`src/rtl/aes_pkg.sv`:
```
// Shared AES datapath types and the ShiftRows row-offset table used by the
// round engines.
package aes_pkg;

    typedef logic [7:0]  byte_t;
    typedef logic [31:0] word_t;

    localparam logic MODE_FWD = 1'b0;
    localparam logic MODE_INV = 1'b1;

    // Rijndael row offsets: rows 2 and 3 shift further once the state is 8 columns wide.
    function automatic int shift_offset(input int nb, input int row);
        int off;
        case (row)
            0:       off = 0;
            1:       off = 1;
            2:       off = (nb == 8) ? 3 : 2;
            default: off = (nb == 8) ? 4 : 3;
        endcase
        return off;
    endfunction

endpackage

```
`src/rtl/shift_rows_perm.sv`:
```
// Fixed ShiftRows (INV = 0) or InvShiftRows (INV = 1) byte permutation for an
// NB-column state; pure wiring.
module shift_rows_perm
    import aes_pkg::*;
#(
    parameter int NB  = 4,
    parameter bit INV = 1'b0
) (
    input  logic [32*NB-1:0] state_i,
    output logic [32*NB-1:0] state_o
);

    typedef byte_t [4*NB-1:0] state_t;

    state_t inBytes;
    state_t outBytes;

    assign inBytes = state_i;
    assign state_o = outBytes;

    // Byte b = r + 4c; each output byte picks its source column from the row offset.
    for (genvar r = 0; r < 4; r++) begin : g_row
        for (genvar c = 0; c < NB; c++) begin : g_col
            localparam int CR  = shift_offset(NB, r);
            localparam int SRC = INV ? ((c - CR + NB) % NB) : ((c + CR) % NB);
            assign outBytes[r + 4*c] = inBytes[r + 4*SRC];
        end
    end

endmodule

```
`src/rtl/shift_rows_unit.sv`:
```
// Registered ShiftRows/InvShiftRows stage with per-beat mode select and a
// 2-entry output FIFO providing valid/ready back-pressure.
module shift_rows_unit
    import aes_pkg::*;
#(
    parameter int NB    = 4,
    parameter int CNT_W = 16
) (
    input  logic             clk,
    input  logic             rst,
    input  logic             flush,
    input  logic             in_valid,
    output logic             in_ready,
    input  logic             in_inv,
    input  logic [32*NB-1:0] in_data,
    output logic             out_valid,
    input  logic             out_ready,
    output logic             out_inv,
    output logic [32*NB-1:0] out_data,
    output logic [CNT_W-1:0] beat_count
);

    if (NB != 4 && NB != 6 && NB != 8) begin : g_bad_nb
        $error("shift_rows_unit: NB must be 4, 6 or 8");
    end

    logic [32*NB-1:0] fwdData;
    logic [32*NB-1:0] invData;
    logic [32*NB-1:0] permData;

    shift_rows_perm #(.NB(NB), .INV(MODE_FWD)) u_perm_fwd (
        .state_i (in_data),
        .state_o (fwdData)
    );

    shift_rows_perm #(.NB(NB), .INV(MODE_INV)) u_perm_inv (
        .state_i (in_data),
        .state_o (invData)
    );

    assign permData = (in_inv == MODE_INV) ? invData : fwdData;

    logic [1:0][32*NB-1:0] data_q, data_d;
    logic [1:0]            inv_q, inv_d;
    logic                  head_q, head_d;
    logic                  tail_q, tail_d;
    logic [1:0]            count_q, count_d;
    logic [CNT_W-1:0]      beat_count_q, beat_count_d;
    logic                  push;
    logic                  pop;

    // Handshake flags come only from registered count, so out_ready never reaches in_ready.
    assign in_ready  = (count_q != 2'd2);
    assign out_valid = (count_q != 2'd0);
    assign push      = in_valid && in_ready;
    assign pop       = out_valid && out_ready;

    assign out_data   = data_q[head_q];
    assign out_inv    = inv_q[head_q];
    assign beat_count = beat_count_q;

    always_comb begin
        data_d       = data_q;
        inv_d        = inv_q;
        head_d       = head_q;
        tail_d       = tail_q;
        count_d      = count_q;
        beat_count_d = push ? beat_count_q + CNT_W'(1) : beat_count_q;

        // A flush drops everything, including a beat pushed this cycle; tail realigns to head.
        if (flush) begin
            count_d = 2'd0;
            tail_d  = head_q;
        end else begin
            if (push) begin
                data_d[tail_q] = permData;
                inv_d[tail_q]  = in_inv;
                tail_d         = ~tail_q;
            end
            if (pop) begin
                head_d = ~head_q;
            end
            case ({push, pop})
                2'b10:   count_d = count_q + 2'd1;
                2'b01:   count_d = count_q - 2'd1;
                default: count_d = count_q;
            endcase
        end
    end

    always_ff @(posedge clk) begin
        if (rst) begin
            data_q       <= '0;
            inv_q        <= '0;
            head_q       <= 1'b0;
            tail_q       <= 1'b0;
            count_q      <= 2'd0;
            beat_count_q <= '0;
        end else begin
            data_q       <= data_d;
            inv_q        <= inv_d;
            head_q       <= head_d;
            tail_q       <= tail_d;
            count_q      <= count_d;
            beat_count_q <= beat_count_d;
        end
    end

endmodule

```
`config.mk`:
```
export PLATFORM = asap7
export DESIGN_NAME = shift_rows_unit
export DESIGN_NICKNAME = d
export VERILOG_FILES = /design/src/rtl/aes_pkg.sv /design/src/rtl/shift_rows_perm.sv /design/src/rtl/shift_rows_unit.sv
export SDC_FILE = /design/constraint.sdc
export NUM_CORES = 1
export LEC_CHECK = 0
export ABC_AREA = 0
export BUFFER_PORTS_ARGS = -buffer_cell BUFx4_ASAP7_75t_R
export CAP_MARGIN = 20
export CORE_UTILIZATION = 25
export CORNER = BC
export CTS_CLUSTER_SIZE = 16
export DETAILED_ROUTE_END_ITERATION = 7
export PLACE_DENSITY = 0.45
export SYNTH_ARGS = -nofsm -noshare
export SYNTH_HDL_FRONTEND = slang
export SYNTH_SLANG_ARGS = --single-unit
```
`constraint.sdc`:
```
# times in ps, capacitances in fF
create_clock -name clk -period 480 [get_ports clk]
set_input_delay 96 -clock clk [delete_from_list [all_inputs] [get_ports clk]]
set_output_delay 96 -clock clk [all_outputs]
set_load 0.5 [all_outputs]
```
# Yosys cells after proc, flatten, opt, wreduce, memory -nomap -nowiden
# Cells that the tools add are included.
# op_classes
n_addsub	3
n_lt_le_gt_ge	3
n_eq_ne	3
n_mux	14
bitwise	3
reduce_logical	9
# op_table
operator	count
$mux W128	4
$bwmux W256	1
$demux W128 S1	1
$add A16 B1 Y16 const B	1
$reduce_bool A2 Y1	3
$mux W1	5
$lt A1 B2 Y1 const B	2
$pmux W2 S2	1
$reduce_and A2 Y1	2
$logic_and A1 B1 Y1	3
$not A1 Y1	3
$add A2 B1 Y2 const B	1
$bwmux W2	1
$eq A2 B1 Y1 const B	1
$eq A2 B2 Y1 const B	1
$ne A2 B2 Y1 const B	1
$reduce_or A2 Y1	1
$sub A2 B1 Y2 const B	1
$demux W1 S1	1
$ge A1 B1 Y1 const B	1
# word_totals
register_bits	278

# Logic depth before layout (Yosys ltp)
# Gate-level depths: netlist of run 1.
# logic_depth
depth_word	5
depth_mapped	8
depth_no_buf	5

# Modules after synthesis
# From an unflattened synthesis of run 1, not the netlist that was laid out.
# hier_totals
hier_cells	1936
area_unflattened_um2	229.270
# modules_own_cells
mod	n_inst	cells_per_inst	area_per_inst_um2	seq_area_each_um2
shift_rows_unit	1	1680	210.608	81.065
shift_rows_perm	2	128	9.331	0.000

# Worst setup path after synthesis of run 1
# OpenSTA, ideal clock, no wires.
# synth_timing
kind	input-to-reg
start	input in_valid
end	register data_q[80] (netlist bit)
setup_time_ps	15.2
arrival_time_ps	227.7
slack_ps	237.1
cell_stages	8
n_path_buf	3
cell_sequence	INVx2 -> AO21x2 -> OR3x1 -> BUFx6f -> BUFx12f -> BUFx12f -> NAND2x1 -> OA211x2
# synth_via
elab_chain_len	2
# synth_lines
item	line_no	rtl
from (decl)	shift_rows_unit.sv:12	input logic in_valid,
$logic_and A1 B1 Y1	shift_rows_unit.sv:55	assign push = in_valid && in_ready;
$reduce_and A2 Y1 (no source line)	-	
to (signal assigned)	shift_rows_unit.sv:100	data_q <= data_d;
to (decl)	shift_rows_unit.sv:43	logic [1:0][32*NB-1:0] data_q, data_d;
# Every way passes these cells.
# A chain may end at the register's enable or synchronous reset.

# Final worst setup path of run 1
# layout_timing
start	register head_q
end	output out_data[28]
# layout_via
elab_chain_len	2
# layout_lines
item	line_no	rtl
from (decl)	shift_rows_unit.sv:45	logic head_q, head_d;
from (signal assigned)	shift_rows_unit.sv:95	head_q <= 1'b0;
from (signal assigned)	shift_rows_unit.sv:102	head_q <= head_d;
$mux W128 (implied by the code) (2 in a row)	shift_rows_unit.sv:58	assign out_data = data_q[head_q];
to (decl)	shift_rows_unit.sv:19	output logic [32*NB-1:0] out_data,
# Every way passes these cells. The select of a mux whose other input is x is not followed.

==> results of run 1 <==
==> metal layers <==
layer | part of all wire, % | track usage (%) | vias to the layer above
M2 | 43 | 15.6 | 7577
M3 | 43 | 11.8 | 706
M1 | - | - | 5502
M4 | 8.1 | 2.01 | 169
M7 | 0 | 0 | -
M5 | 5.2 | 2.13 | 2
M6 | 0 | 0 | 0
==> flip-flops by register name (all words and copies together), names as in the netlist <==
name / cells
head_q: 1
tail_q: 1
count_q: 2
beat_count: 16
inv_q: 2
data_q: 256
==> power groups by stage <==
stage               Combinational, mW  Clock (mW)  Sequential, mW
floorplan                       0.269           0           0.996
global placement                0.404           0            1.00
detailed placement              0.405           0            1.00
CTS                             0.407       0.756           0.974
global route                    0.425       0.781           0.975
finish                          0.401       0.735           0.974
==> critical path: cells and delay by family (launching register included) <==
kind	cells	cell delay, ps
AOI/OAI and AO/OA	1	18
and+or+nand+nor	1	12
buffers and inverters	3	84
DFF	1	76
==> cell type report <==
cell class | count | area (um2) | area share (%)
Multi-Input combinational cell | 976 | 95.9 | 41.5
Sequential cell | 278 | 81.1 | 35.1
Timing Repair Buffer | 312 | 32.4 | 14.0
Tap cell | 258 | 7.52 | 3.26
Clock buffer | 29 | 6.93 | 3.00
Inverter | 153 | 6.77 | 2.93
Clock inverter | 2 | 0.467 | 0.202
==> placed cells by master (no fill, tap or decap) <==
| cell | count |
|---|---|
| NAND2x1 | 397 |
| BUFx4 | 280 |
| DFFHQNx1 | 277 |
| OA211x2 | 259 |
| INVx1 | 150 |
| OA21x2 | 130 |
| AND2x2 | 74 |
| AO21x1 | 68 |
| BUFx16f | 18 |
| BUFx6f | 17 |
| BUFx3 | 15 |
| AND3x1 | 11 |
| XNOR2x2 | 8 |
| OR3x1 | 7 |
| BUFx2 | 7 |
| OR2x2 | 5 |
| OR4x1 | 5 |
| NOR2x1 | 3 |
| OAI21x1 | 3 |
| BUFx8 | 3 |
| OR3x4 | 2 |
| OR5x1 | 2 |
| INVx3 | 2 |
| AO211x2 | 1 |
| INVx2 | 1 |
| AO21x2 | 1 |
| INVx8 | 1 |
| BUFx4f | 1 |
| CKINVDCx5p33 | 1 |
| DFFHQNx3 | 1 |
==> metrics by stage <==
stage,hold WS (ps),setup slack (ps),std cells
2_1_floorplan,45.0,237,1539
3_3_place_gp,46.7,144,1977
3_5_place_dp,46.7,144,1977
4_1_cts,27.4,95.3,2008
5_1_grt,31.1,76.7,2008
6_report,37.5,92.1,2008
==> final timing paths <==
| check | start | endpoint | slack, ps | depth (start not counted) |
|---|---|---|---|---|
| max | head_q | out_data[28] | 92 | 5 |
| min | rst | tail_q | 38 | 2 |
| max reg2reg | count_q[0] | data_q[50] | 195 | 5 |
| min reg2reg | beat_count[14] | beat_count[14] | 47 | 2 |
==> cells in the mapped netlist (all sizes together) <==
library cell / instances / share of area [%]
NOR2: 3 / 0.13
AO21: 69 / 3.1
AO211: 1 / 0.12
XNOR2: 8 / 0.65
AND3: 11 / 0.49
OA211: 259 / 15
DFFHQN: 278 / 41
OR2: 5 / 0.22
INV: 153 / 3.4
OAI21: 3 / 0.18
OA21: 130 / 6.7
OR3: 9 / 0.40
OR4: 5 / 0.26
OR5: 2 / 0.12
BUF: 132 / 7.3
NAND2: 397 / 18
AND2: 74 / 3.3
==> kinds of logic (layout without fill, tap and decap cells) <==
kind of cell	after synthesis	in the layout	synth area share (%)
AO/OA/AOI/OAI	462	462	25.3
flip-flops	278	278	40.9
AND/OR/NAND/NOR	506	506	22.4
buffers and inverters	285	496	10.7
XOR/XNOR	8	8	0.648
==> flow_metrics.env, run 1 <==
export IMPL_core_area_um2=781
export IMPL_leakage_nw=153
export IMPL_slowest_delay_ps=76
export IMPL_utilization_pct=29.6
export IMPL_cts_sinks=278
export IMPL_cp_end_kind="output port"
export IMPL_cts_hold_buf=0
export IMPL_avgViaCountPerCell=6.95
export IMPL_io_pins=281
export IMPL_m4_length_um=402
export IMPL_htreeDepth=1
export IMPL_hold_class="in -> reg"
export IMPL_finClkSkew_ps=8.54
export IMPL_start_util_pct=25.4
export IMPL_synth_nets=1673
export IMPL_clock_path_buffers=3
export IMPL_power_density_nw_per_um2=9130
export IMPL_grt_first_pass_wirelength_um=7370
export IMPL_drc=0
export IMPL_ys_warn_count=1
export IMPL_power_share_clock_pct=34.8
export IMPL_nets=1876
export IMPL_drv_slew=0
export IMPL_syn_area_um2=198
export IMPL_fin_area_um2=231
export IMPL_fin_tns_setup_ps=0
export IMPL_insertion_delay_ps=72
export IMPL_gp_congestion=0.533
export IMPL_critPathArrivalTime_ps=292
export IMPL_cts_buffers=21
export IMPL_die_x_um=30.2
export IMPL_power_switching_uw=525
export IMPL_crit_fanout=45
export IMPL_drive_gt1_share_pct=47.3
export IMPL_cp_required_ps=384
export IMPL_combPwrFrac_pct=19.0
export IMPL_worst_setup_path_type="reg -> out"
export IMPL_first_pass_iters=3
export IMPL_drv_cap=0
export IMPL_dpl_instance_area_um2=224
export IMPL_area_delta_synth_final_pct=16.6
export IMPL_synth_seq_area_share_pct=40.9
export IMPL_syn_inst=1539
export IMPL_min_period_over_period_pct=80.8
export IMPL_cts_resized=0
export IMPL_clockRootBuffer="BUFx8"
export IMPL_finalHoldViolCount=0
export IMPL_post_cts_setup_buffer_count=0
export IMPL_startpoint_type="flip-flop"
export IMPL_grt_pass1_vias=12800
export IMPL_rsz0062_at_grt="no"
export IMPL_grt_max_degree=95
export IMPL_overflow=0
export IMPL_dr_first_iter_drc_count=260
export IMPL_fin_crit_ps=388
export IMPL_worst_path_max_delay_cell="DFFHQNx3"
export IMPL_hpwl_um=3480
export IMPL_io_buffers=280
export IMPL_status="finished, final reports clean"
export IMPL_crit_top_cell="BUFx6f"
export IMPL_track_usage_pct=6.41
export IMPL_n_antenna_cell=0
export IMPL_syn_avg_cell_area_um2=0.129
export IMPL_seq_power_share_pct=46.2
export IMPL_n_fill_cell=3562
export IMPL_crit_path_cell_trace="BUFx6f, BUFx6f, NAND2x1, OA21x2, BUFx4"
export IMPL_maxSlewHeadroom_pct=30.9
export IMPL_dr_wl_m3_um=2150
export IMPL_cts_clk_slew_worst_paths_ps=11
export IMPL_wl_per_cell_um=2.46
export IMPL_num_vias=14000
export IMPL_setup_viol=0
export IMPL_ys_seq_elements=278
export IMPL_routed_wl_um=4940
export IMPL_finalPower_mw=2.11
export IMPL_cts_tree="done"
export IMPL_dieArea_um2=909
export IMPL_intPower_mw=1.58
export IMPL_swShare_pct=24.9
export IMPL_wl_m2_um=2130
export IMPL_ant_nets=0
export IMPL_die_h_um=30.2
export IMPL_irDropWorstVdd_mv=3.22
export IMPL_worstMarginPinSlew_ps=221
export IMPL_max_freq_ghz=2.58
export IMPL_yosys_cell_types_count=23
export IMPL_num_rows=103
(Power assumes the default switching activity.)
==> run 2, diff against run 1 <==
--- a/config.mk
+++ b/config.mk
@@ -5,7 +5,7 @@
 export SDC_FILE = /design/constraint.sdc
 export NUM_CORES = 1
 export LEC_CHECK = 0
-export ABC_AREA = 0
+export ABC_AREA = 1
 export BUFFER_PORTS_ARGS = -buffer_cell BUFx4_ASAP7_75t_R
 export CAP_MARGIN = 20
 export CORE_UTILIZATION = 25
==> constraint.sdc (replaced) <==
# times in ps, capacitances in fF
create_clock -name clk -period 380 [get_ports clk]
set_input_delay 76 -clock clk [delete_from_list [all_inputs] [get_ports clk]]
set_output_delay 76 -clock clk [all_outputs]
set_load 0.5 [all_outputs]
==> run 2 against run 1 <==
Compared with the run above:
- synthesized cell count decreased by 3.8%
- area after synthesis is 0.13% lower
- final cell count decreased by 2.6%
- register-to-register slack worse by 74 ps
- non-clock buffer count rose by 6
- flip-flop and latch count unchanged
- worst hold slack worse by 15 ps
- sequential power is 27% higher
- wire length is 6.5% higher
- core utilization is 0.27 points higher
- critical path type unchanged
==> flow_metrics.env, run 2 <==
export IMPL_status="finished, final reports clean"
export IMPL_yosysMostFrequentCell="NAND2x1"
export IMPL_synthTopCellsByArea="DFFHQNx1 41%, OA211x2 15%, NAND2x1 14%"
export IMPL_gp_congestion=0.539
export IMPL_cts_hold_buf=0
export IMPL_final_common_cell="NAND2x1"
export IMPL_worstReg2RegEnd="data_q[182]"
export IMPL_dieArea_um2=908
export IMPL_ff2ff_path_depth=6
export IMPL_avgViaCountPerCell=7.13
export IMPL_grt_first_pass_wirelength_um=7710
export IMPL_dr_first_iter_drc_count=251
export IMPL_routed_wl_um=5260
export IMPL_crit_path_cell_trace="INVx3, BUFx6f, AOI21x1, BUFx4"
export IMPL_yosys_cell_types_count=23
export IMPL_cts_resized=0
export IMPL_cp_startpoint="head_q"
export IMPL_maxSlewHeadroom_pct=61.1
export IMPL_start_util_pct=25.3
export IMPL_ys_warn_count=1
export IMPL_leakage_nw=151
export IMPL_max_freq_ghz=2.87
export IMPL_r2r_start="count_q[0]"
export IMPL_final_cell_mix="316 x NAND2x1, 280 x BUFx4, 277 x DFFHQNx1"
export IMPL_synth_top_area_cell="DFFHQNx1"
export IMPL_irDropWorstVdd_mv=3.69
export IMPL_ff2ff_setup_slack_ps=121
export IMPL_power_density_nw_per_um2=11700
export IMPL_worstMarginPinSlew_ps=125
export IMPL_cts_buffers=21
export IMPL_drv_slew=0
export IMPL_finClkSkew_ps=6.84
export IMPL_slowest_delay_ps=70
export IMPL_cts_clk_slew_worst_paths_ps=13
export IMPL_synth_flop_cell="DFFHQNx1"
export IMPL_fin_tns_setup_ps=0
export IMPL_m4_length_um=383
export IMPL_stdcell_count=1956
export IMPL_io_pins=281
export IMPL_synth_nets=1615
export IMPL_grt_pass1_vias=13000
export IMPL_track_usage_pct=6.80
export IMPL_syn_area_um2=198
export IMPL_drv_cap=0
export IMPL_worst_path_max_delay_cell="DFFHQNx3"
export IMPL_place_ws_ps=91.4
export IMPL_drc=0
export IMPL_ys_seq_elements=278
export IMPL_fin_crit_ps=348
export IMPL_critPathArrivalTime_ps=272
export IMPL_synth_top_area_share_pct=41.0
export IMPL_largest_register="data_q"
export IMPL_area_delta_synth_final_pct=17.8
export IMPL_n_antenna_cell=0
export IMPL_synthArstFlopShare_pct=0
export IMPL_num_vias=13900
export IMPL_post_cts_setup_buffer_count=0
export IMPL_clock_path_buffers=3
export IMPL_wl_per_cell_um=2.69
export IMPL_setup_viol=0
export IMPL_htreeDepth=1
export IMPL_syn_avg_cell_area_um2=0.134
export IMPL_clockRootBuffer="BUFx8"
export IMPL_die_h_um=30.1
export IMPL_largest_reg_flops=256
export IMPL_cp_end_kind="output port"
export IMPL_grt_max_degree=65
export IMPL_io_buffers=280
export IMPL_dr_wl_m3_um=2430
export IMPL_startpoint_type="flip-flop"
export IMPL_crit_fanout=34
export IMPL_rsz0062_at_grt="no"
export IMPL_num_rows=103
export IMPL_hold_path_depth=2
export IMPL_dp_cells=1925
export IMPL_endpoint="out_data[84]"
export IMPL_syn_inst=1481
export IMPL_wl_m2_um=2200
export IMPL_ant_nets=0
export IMPL_synth_seq_area_share_pct=41.0
export IMPL_cp_required_ps=304
export IMPL_drive_gt1_share_pct=46.3
export IMPL_die_x_um=30.1
export IMPL_nets=1825
export IMPL_cts_tree="done"
export IMPL_insertion_delay_ps=71
export IMPL_final_setup_worst_slack_ps=32.0
export IMPL_hpwl_um=3710
export IMPL_synthTopCellsByCount="316 x NAND2x1, 278 x DFFHQNx1, 258 x OA211x2, 141 x AOI21x1, 132 x AND2x2"
export IMPL_utilization_pct=29.9
export IMPL_worst_setup_path_type="reg -> out"
export IMPL_whs_ps=22.3
export IMPL_overflow=0
export IMPL_hold_class="in -> reg"
export IMPL_cts_sinks=278
export IMPL_finalHoldViolCount=0
export IMPL_core_area_um2=781
export IMPL_min_period_over_period_pct=91.6
export IMPL_first_pass_iters=6
==> run 2: cell count changes after synthesis, moves of 6 or more <==
cell     change
BUFx3       -19
AOI21x1    +141
NOR2x1      +55
OA21x2      -89
OR3x1        -9
AO21x1      -31
INVx1       -90
AND2x2      +58
XNOR2x2      -6
BUFx2       +23
BUFx12f     -11
OAI21x1      +6
NAND2x1     -81
==> run 2: power breakdown <==
part           internal (mW)  switching [mW]  leakage [nW]  total (mW)
Clock                  0.512           0.418          6.96       0.930
Sequential              1.19          0.0447          45.5        1.24
Combinational          0.332           0.238          98.6       0.570
==> run 2: cells by family after synthesis <==
group / Yosys count / synth area share (%)
and+or+nand+nor: 520 / 23.1
xor gates and xnor gates: 2 / 0.162
DFF: 278 / 41.0
AOI/OAI and AO/OA: 489 / 28.1
buffers and inverters: 192 / 7.67
==> run 2: cell type report <==
cell class                 instances  area [um2]
clock buffer                      29        7.04
clock inverter                     1       0.117
fill                            3563         548
inverter                          61        2.73
multi-input combinational       1011         102
sequential                       278        81.1
tap                              258        7.52
timing repair buffer             318        33.0
==> run 2: worst min path at each step <==
stage / startpoint / end
detailed placement: beat_count[1] / beat_count[1]
global route: rst / beat_count[8]
CTS: rst / beat_count[15]
floorplan: beat_count[1] / beat_count[1]
finish: rst / beat_count[8]
global placement: beat_count[1] / beat_count[1]
==> run 2: per-stage QoR <==
| stage | area (um2) | power [mW] |
|---|---|---|
| global placement | 226 | 1.85 |
| floorplan | 198 | 1.64 |
| finish | 233 | 2.74 |
| global route | 233 | 2.83 |
| detailed placement | 226 | 1.85 |
| CTS | 233 | 2.77 |
==> run 2: critical path, delay by kind of cell, from the launching register on <==
family,cells,cell delay (ps)
compound gates,1,18
buf+inv,3,74
flops,1,70
==> run 2: metal layers <==
metal	up-vias	global-route usage, %	part of all wire [%]
M7	-	0	0
M6	0	0	0
M5	0	1.95	4.7
M4	192	1.99	7.3
M3	653	13.4	46
M2	7659	15.8	42
M1	5441	-	-
